==> src/rtl/aoc_grid_solver.sv <==
// aoc_grid_solver: GRID_W x GRID_H occupancy grid solver on a 4-bit register bus.
// Streams raster passes through a 3x3 window and counts occupied cells with fewer
// than THRESH occupied neighbours; mode 1 removes them and repeats until stable.
// Optional feature macro: AOC_SOLVER_IRQ_EN adds the irq output and STATUS bit2.
module aoc_grid_solver #(
   parameter int unsigned GRID_W = 10,
   parameter int unsigned GRID_H = 10,
   parameter int unsigned THRESH = 4,
   parameter int unsigned CNT_W  = 16
) (
   input  logic        clock,
   input  logic        clear,
   input  logic [3:0]  reg_addr,
   input  logic [31:0] reg_wdata,
   input  logic        reg_write_strobe,
   output logic [31:0] reg_rdata
`ifdef AOC_SOLVER_IRQ_EN
   ,
   output logic        irq
`endif
);

   localparam int unsigned N         = GRID_W * GRID_H;
   localparam int unsigned ADDR_W    = $clog2(N);
   localparam int unsigned PW        = $clog2(N + 1);
   localparam int unsigned KW        = $clog2(N + GRID_W + 1);
   localparam int unsigned CW        = $clog2(GRID_W);
   localparam int unsigned RW        = $clog2(GRID_H);
   localparam int unsigned SRW       = 2 * GRID_W + 2;
   localparam int unsigned LAST_FEED = N + GRID_W;

   typedef enum logic [2:0] {StIdle, StPass, StDrain, StCheck, StDone} state_e;

   state_e           state_q;
   logic             mode_q, done_q, removed_q;
   logic [CNT_W-1:0] count_q, passes_q;
   logic [PW-1:0]    ptr_q;
   logic [KW-1:0]    feed_q;
   logic [CW-1:0]    col_q;
   logic [RW-1:0]    row_q;
   logic [SRW-1:0]   sr_q;
   logic             grid_mem [N];

   logic             wr_ctrl, wr_addr, wr_data, start, ptr_ok, busy, idle_like;
   logic             in_bit, centre_vld, accessible, remove, done_rise, irq_bit;
   logic             has_l, has_r, has_u, has_d;
   logic [SRW:0]     win;
   logic [KW-1:0]    centre_idx;
   logic [3:0]       nsum;
   logic [31:0]      count_ext, passes_ext;
   logic             data_bit;
   logic             unused_wdata;

   assign unused_wdata = ^reg_wdata;

   // Bus decode and window taps; win[j] holds cell (feed - j), centre sits at j = GRID_W+1
   always_comb begin
      wr_ctrl    = reg_write_strobe && (reg_addr == 4'd0);
      wr_addr    = reg_write_strobe && (reg_addr == 4'd2);
      wr_data    = reg_write_strobe && (reg_addr == 4'd3);
      start      = wr_ctrl && reg_wdata[0];
      ptr_ok     = ptr_q < PW'(N);
      busy       = (state_q == StPass) || (state_q == StDrain) || (state_q == StCheck);
      idle_like  = (state_q == StIdle) || (state_q == StDone);
      in_bit     = (state_q == StPass) ? grid_mem[feed_q[ADDR_W-1:0]] : 1'b0;
      win        = {sr_q, in_bit};
      centre_vld = ((state_q == StPass) || (state_q == StDrain)) &&
                   (feed_q >= KW'(GRID_W + 1));
      centre_idx = feed_q - KW'(GRID_W + 1);
      has_l      = col_q != '0;
      has_r      = col_q != CW'(GRID_W - 1);
      has_u      = row_q != '0;
      has_d      = row_q != RW'(GRID_H - 1);
      nsum       = 4'(win[0] & has_d & has_r) +
                   4'(win[1] & has_d) +
                   4'(win[2] & has_d & has_l) +
                   4'(win[GRID_W] & has_r) +
                   4'(win[GRID_W + 2] & has_l) +
                   4'(win[2 * GRID_W] & has_u & has_r) +
                   4'(win[2 * GRID_W + 1] & has_u) +
                   4'(win[2 * GRID_W + 2] & has_u & has_l);
      accessible = centre_vld && win[GRID_W + 1] && (nsum < 4'(THRESH));
      remove     = accessible && mode_q;
      done_rise  = (state_q == StCheck) && !(mode_q && removed_q);
   end

   // Control FSM, counters, load pointer and the sliding window
   always_ff @(posedge clock or negedge clear) begin
      if (!clear) begin
         state_q   <= StIdle;
         mode_q    <= 1'b0;
         done_q    <= 1'b0;
         removed_q <= 1'b0;
         count_q   <= '0;
         passes_q  <= '0;
         ptr_q     <= '0;
         feed_q    <= '0;
         col_q     <= '0;
         row_q     <= '0;
         sr_q      <= '0;
      end else begin
         case (state_q)
            StIdle, StDone: begin
               if (start) begin
                  mode_q    <= reg_wdata[1];
                  count_q   <= '0;
                  passes_q  <= '0;
                  done_q    <= 1'b0;
                  removed_q <= 1'b0;
                  feed_q    <= '0;
                  col_q     <= '0;
                  row_q     <= '0;
                  sr_q      <= '0;
                  state_q   <= StPass;
               end else if (wr_addr) begin
                  ptr_q <= PW'(reg_wdata[ADDR_W-1:0]);
               end else if (wr_data && ptr_ok) begin
                  ptr_q <= ptr_q + 1'b1;
               end
            end
            StPass, StDrain: begin
               sr_q   <= win[SRW-1:0];
               feed_q <= feed_q + 1'b1;
               if (centre_vld) begin
                  if (col_q == CW'(GRID_W - 1)) begin
                     col_q <= '0;
                     row_q <= row_q + 1'b1;
                  end else begin
                     col_q <= col_q + 1'b1;
                  end
               end
               if (accessible) begin
                  if (count_q != {CNT_W{1'b1}}) count_q <= count_q + 1'b1;
                  if (mode_q) removed_q <= 1'b1;
               end
               if ((state_q == StPass) && (feed_q == KW'(N - 1))) state_q <= StDrain;
               if ((state_q == StDrain) && (feed_q == KW'(LAST_FEED))) state_q <= StCheck;
            end
            StCheck: begin
               if (passes_q != {CNT_W{1'b1}}) passes_q <= passes_q + 1'b1;
               if (mode_q && removed_q) begin
                  removed_q <= 1'b0;
                  feed_q    <= '0;
                  col_q     <= '0;
                  row_q     <= '0;
                  sr_q      <= '0;
                  state_q   <= StPass;
               end else begin
                  done_q  <= 1'b1;
                  state_q <= StDone;
               end
            end
            default: state_q <= StIdle;
         endcase
      end
   end

   // Grid RAM: host loads while idle, removals write back behind the read front
   always_ff @(posedge clock) begin
      if (wr_data && idle_like && ptr_ok) begin
         grid_mem[ptr_q[ADDR_W-1:0]] <= reg_wdata[0];
      end else if (remove) begin
         grid_mem[centre_idx[ADDR_W-1:0]] <= 1'b0;
      end
   end

`ifdef AOC_SOLVER_IRQ_EN
   logic irq_q;

   // Sticky interrupt; a coincident ack loses to the done rise
   always_ff @(posedge clock or negedge clear) begin
      if (!clear) begin
         irq_q <= 1'b0;
      end else if (done_rise) begin
         irq_q <= 1'b1;
      end else if (wr_ctrl && reg_wdata[2]) begin
         irq_q <= 1'b0;
      end
   end

   assign irq     = irq_q;
   assign irq_bit = irq_q;
`else
   logic unused_done_rise;
   assign unused_done_rise = done_rise;
   assign irq_bit          = 1'b0;
`endif

   // Combinational register read mux
   always_comb begin
      count_ext  = 32'(count_q);
      passes_ext = 32'(passes_q);
      data_bit   = ptr_ok ? grid_mem[ptr_q[ADDR_W-1:0]] : 1'b0;
      case (reg_addr)
         4'd1:    reg_rdata = {count_ext[15:0], 13'b0, irq_bit, busy, done_q};
         4'd3:    reg_rdata = {31'b0, data_bit};
         4'd4:    reg_rdata = count_ext;
         4'd5:    reg_rdata = passes_ext;
         default: reg_rdata = 32'b0;
      endcase
   end

endmodule

==> config.mk <==
export PLATFORM = asap7
export DESIGN_NAME = aoc_grid_solver
export DESIGN_NICKNAME = d
export VERILOG_FILES = /design/src/rtl/aoc_grid_solver.sv
export SDC_FILE = /design/constraint.sdc
export NUM_CORES = 1
export LEC_CHECK = 0
export BUFFER_PORTS_ARGS = -buffer_cell BUFx4_ASAP7_75t_R
export CAP_MARGIN = 20
export CORE_ASPECT_RATIO = 0.7
export CORE_MARGIN = 1
export CORE_UTILIZATION = 47
export CORNER = TC
export DETAILED_ROUTE_END_ITERATION = 8
export PLACE_DENSITY = 0.76
export SLEW_MARGIN = 20
export SYNTH_ARGS = -nofsm -noshare
export SYNTH_HDL_FRONTEND = slang
export SYNTH_SLANG_ARGS = --single-unit
==> constraint.sdc <==
# times in ps, capacitances in fF
create_clock -name clock -period 2120 [get_ports clock]
set_input_delay 0 -clock clock [delete_from_list [all_inputs] [get_ports clock]]
set_output_delay 0 -clock clock [all_outputs]
set_load 2 [all_outputs]
==> Flow_metrics.wiki <==
{| class="wikitable"
! Metric !! Value
|-
| Wire length of the first global-routing pass || 6000 um
|-
| Arithmetic-cell share of the synthesized area counting full adders, half adders and majority gates || 0.00425
|-
| Via count of the first global-routing pass || 11539
|-
| Highest clock rate || 951 MHz
|-
| GRT Util Overall || 0.104
|-
| Max-Cap Viols || 0
|-
| Xor/xnor share of the synthesized area || 0.0119
|-
| Worst ir drop on vdd || 584 uV
|-
| Total gr overflow || 0
|-
| Number of vias after detailed routing || 13520
|-
| Largest net degree at the start of global routing || 108
|-
| Main combinational cell family by area after synthesis || simple AND/OR/NAND/NOR gates
|-
| Setup fix buffers added after clock tree synthesis || 0
|-
| Maximum clock insertion buffer count || 2
|-
| Clock buffers created by TritonCTS || 17
|-
| TritonCTS sink count || 182
|-
| Number of warnings reported in the yosys synthesis log || 1
|-
| I/O pins || 71
|-
| Outcome || complete, no violations
|-
| Initial core utilization || 0.477
|-
| Clock slew at reported path FFs || 13 ps
|-
| Die extent in x || 25.1 um
|-
| Gp weighted congestion || 0.598
|-
| Kind of end point of the critical path || register
|-
| Maximum level of the CTS H-tree || 4
|-
| Setup repair after global routing missed its margin || false
|-
| Proportion of layout cells with a drive suffix above 1 || 0.285
|-
| Unique masters post-synth || 40
|-
| Clock insertion delay at the later pin of the skew report || 83 ps
|-
| Sequential fraction of the synthesis area || 0.345
|-
| Power density over cell area || 1080 mW/mm^2
|-
| Clock tree from TritonCTS || done
|-
| Count of final max-slew check failures || 0
|-
| Fin crit period || 1051 ps
|-
| Required time of the critical path || 2185 ps
|-
| Total number of nets in the final design || 1529
|-
| GRT Max-Usage Layer || M2
|-
| Standard-cell row count || 59
|-
| Mapped cell area || 175 um^2
|-
| Setup_tns || 0 ps
|-
| Slack of the critical path || 1069 ps
|-
| Global routing M3 resource utilization || 0.192
|-
| Die Footprint || 454 um^2
|-
| Area share of the largest cell type after synthesis || 0.178
|-
| Worst-path maximum fanout || 54
|-
| DP Area || 178 um^2
|-
| Global routing usage on M4 || 0.0262
|-
| Most frequently used cell type in the post-synthesis netlist || INVx1_ASAP7_75t_R
|-
| Seq. cell area || 60.2 um^2
|-
| Main area contributors after synthesis || DFFASRHQNx1_ASAP7_75t_R, DFFHQNx1_ASAP7_75t_R, OR3x1_ASAP7_75t_R, OA211x2_ASAP7_75t_R, NAND2x1_ASAP7_75t_R
|-
| Final clock skew || 9.17 ps
|-
| Count of state elements after synthesis || 182
|-
| Fraction of the mapped netlist area in compound gates || 0.272
|-
| Count of antenna-violating nets left after detailed routing || 0
|-
| Leak pwr || 189 nW
|-
| Quantity of hold-fixing buffers added after cts || 30
|-
| M2 Use GR || 0.273
|-
| Pre-CTS setup slack || 1117 ps
|-
| Commonest cells in the netlist || INVx1_ASAP7_75t_R, OR3x1_ASAP7_75t_R, NAND2x1_ASAP7_75t_R
|-
| Biggest area consumer among synthesized cells || DFFASRHQNx1_ASAP7_75t_R
|-
| Cell count after synthesis || 1417
|-
| Mean Syn Cell Area || 0.123 um^2
|-
| Die span in y || 18.1 um
|-
| Final hold violations || 0
|-
| Final setup viols || 0
|-
| Average wire per standard cell || 2.40 um
|-
| Synthesis-to-layout area growth || 7.60%
|-
| Antenna diode count || 0
|-
| Violation count after the first detailed-route iteration || 519
|-
| DRC viols || 0
|-
| Slew @ Worst Pin || 218 ps
|-
| Fraction of the mapped netlist area in simple logic gates || 0.281
|-
| Clock root cell || BUFx8_ASAP7_75t_R
|-
| Drt via density || 8.36
|-
| Design Area, Final || 188 um^2
|-
| Fillcell total || 1810
|-
| Arrival time at the worst endpoint || 1116 ps
|-
| First-pass iteration count of the detailed router || 4
|-
| Hold crit path type || in2reg
|-
| Number of port buffers || 45
|-
| Placed wire-length estimate after detailed placement || 2630 um
|-
| Area of the multi-input gates || 99.7 um^2
|-
| Wirelength, routed || 3880 um
|-
| M3 WL || 1770 um
|-
| Slew Limit Headroom || 0.319
|-
| Type of the worst setup path || reg2reg
|-
| Most instantiated flip-flop cell in the synthesis netlist || DFFHQNx1_ASAP7_75t_R
|-
| Fraction of the cycle the final worst path needs || 0.496
|-
| Total routed wire length on the M2 layer || 1510 um
|-
| Fraction of registers with async set or reset after synthesis || 0.451
|-
| Fraction of the core area covered by cells at the end of the flow || 0.513
|-
| M4 WL post-DR || 531 um
|-
| Critical path launch point type || register
|-
| Standard cell core area || 366 um^2
|}
==> sequential cells by signal, summed over array words and instances, names as in the netlist <==
| register | cells |
|---|---|
| feed_q | 7 |
| mode_q | 1 |
| ptr_q | 7 |
| grid_mem | 100 |
| count_q | 16 |
| row_q | 4 |
| removed_q | 1 |
| state_q | 3 |
| sr_q | 22 |
| passes_q | 16 |
| col_q | 4 |
| done_q | 1 |
==> logic make-up after synthesis <==
| logic type | after synthesis |
|---|---|
| other | 1 |
| xor gates and xnor gates | 13 |
| buffers and inverters | 241 |
| DFF | 182 |
| adders and majority gates | 4 |
| AOI/OAI and AO/OA | 426 |
| and+or+nand+nor | 550 |
==> worst max-delay path: stages, from the launching register on <==
cell	delay, ps
DFFASRHQNx1_ASAP7_75t_R	59
BUFx6f_ASAP7_75t_R	38
BUFx24_ASAP7_75t_R	57
OA211x2_ASAP7_75t_R	51
OA21x2_ASAP7_75t_R	26
OR4x1_ASAP7_75t_R	36
OA211x2_ASAP7_75t_R	38
OR3x1_ASAP7_75t_R	36
NAND3x1_ASAP7_75t_R	28
OR3x1_ASAP7_75t_R	29
FAx1_ASAP7_75t_R	59
FAx1_ASAP7_75t_R	76
FAx1_ASAP7_75t_R	49
INVx1_ASAP7_75t_R	13
OR3x1_ASAP7_75t_R	34
OAI21x1_ASAP7_75t_R	16
AO211x2_ASAP7_75t_R	56
AND2x2_ASAP7_75t_R	102
BUFx3_ASAP7_75t_R	81
OR3x1_ASAP7_75t_R	34
AND2x2_ASAP7_75t_R	20
==> area by class of cell <==
class	count	share of cell area
repair buffers	86	0.0454
clock inverters	7	0.00256
multi-input cells	993	0.530
tie cells	82	0.0191
clock buffers	25	0.0357
flip-flops and latches	182	0.320
inverters	125	0.0291
well taps	118	0.0183
==> power by group <==
part | total (W) | switching [W] | leakage (nW) | internal, W
Sequential | 0.0000861 | 0.0000000927 | 35.0 | 0.0000860
Clock | 0.000110 | 0.0000424 | 10.9 | 0.0000675
Combinational | 0.00000804 | 0.00000534 | 143 | 0.00000256
==> path summary, 6_finish.rpt <==
path / to / slack (ps) / startpoint / cells past startpoint
setup / recovery: grid_mem[96]$_DFFE_PP_ / 1069 / feed_q[1]$_DFFE_PN0P_ / 20
hold / removal: mode_q$_DFFE_PN0P_ / 4 / reg_wdata[1] / 5
min in group asynchronous: sr_q[15]$_DFFE_PN0P_ / 7 / clear / 6
hold reg to reg: sr_q[8]$_DFFE_PN0P_ / 55 / sr_q[7]$_DFFE_PN0P_ / 1
max in group asynchronous: ptr_q[1]$_DFFE_PN0P_ / 2047 / clear / 6
setup reg to reg: grid_mem[96]$_DFFE_PP_ / 1069 / feed_q[1]$_DFFE_PN0P_ / 20
==> layout by cell type (no fill, tap or decap), drive strengths merged, types with 74 or more instances in the layout <==
| cell | n |
|---|---|
| INV | 132 |
| OR3 | 121 |
| BUF | 111 |
| NAND2 | 110 |
| AO21 | 104 |
| DFFHQN | 100 |
| OA211 | 90 |
| NOR2 | 84 |
| DFFASRHQN | 82 |
| TIEHI | 82 |
| OA21 | 79 |
| AND2 | 75 |
| AND3 | 74 |
==> per-layer routing <==
metal,part of all wire,vias up
M5,0.015,0
M6,0,0
M7,0,-
M1,-,4993
M3,0.46,1040
M4,0.14,77
M2,0.39,7410
==> stage by stage <==
stage | total power (W) | std cells | hold slack [ps]
global route | 0.000208 | 1618 | 2.17
CTS | 0.000205 | 1616 | 2.29
floorplan | 0.0000935 | 1498 | -21.2
finish | 0.000204 | 1618 | 4.00
detailed placement | 0.0000955 | 1554 | 44.3
global placement | 0.0000955 | 1551 | 43.1
(Power assumes the default switching activity.)
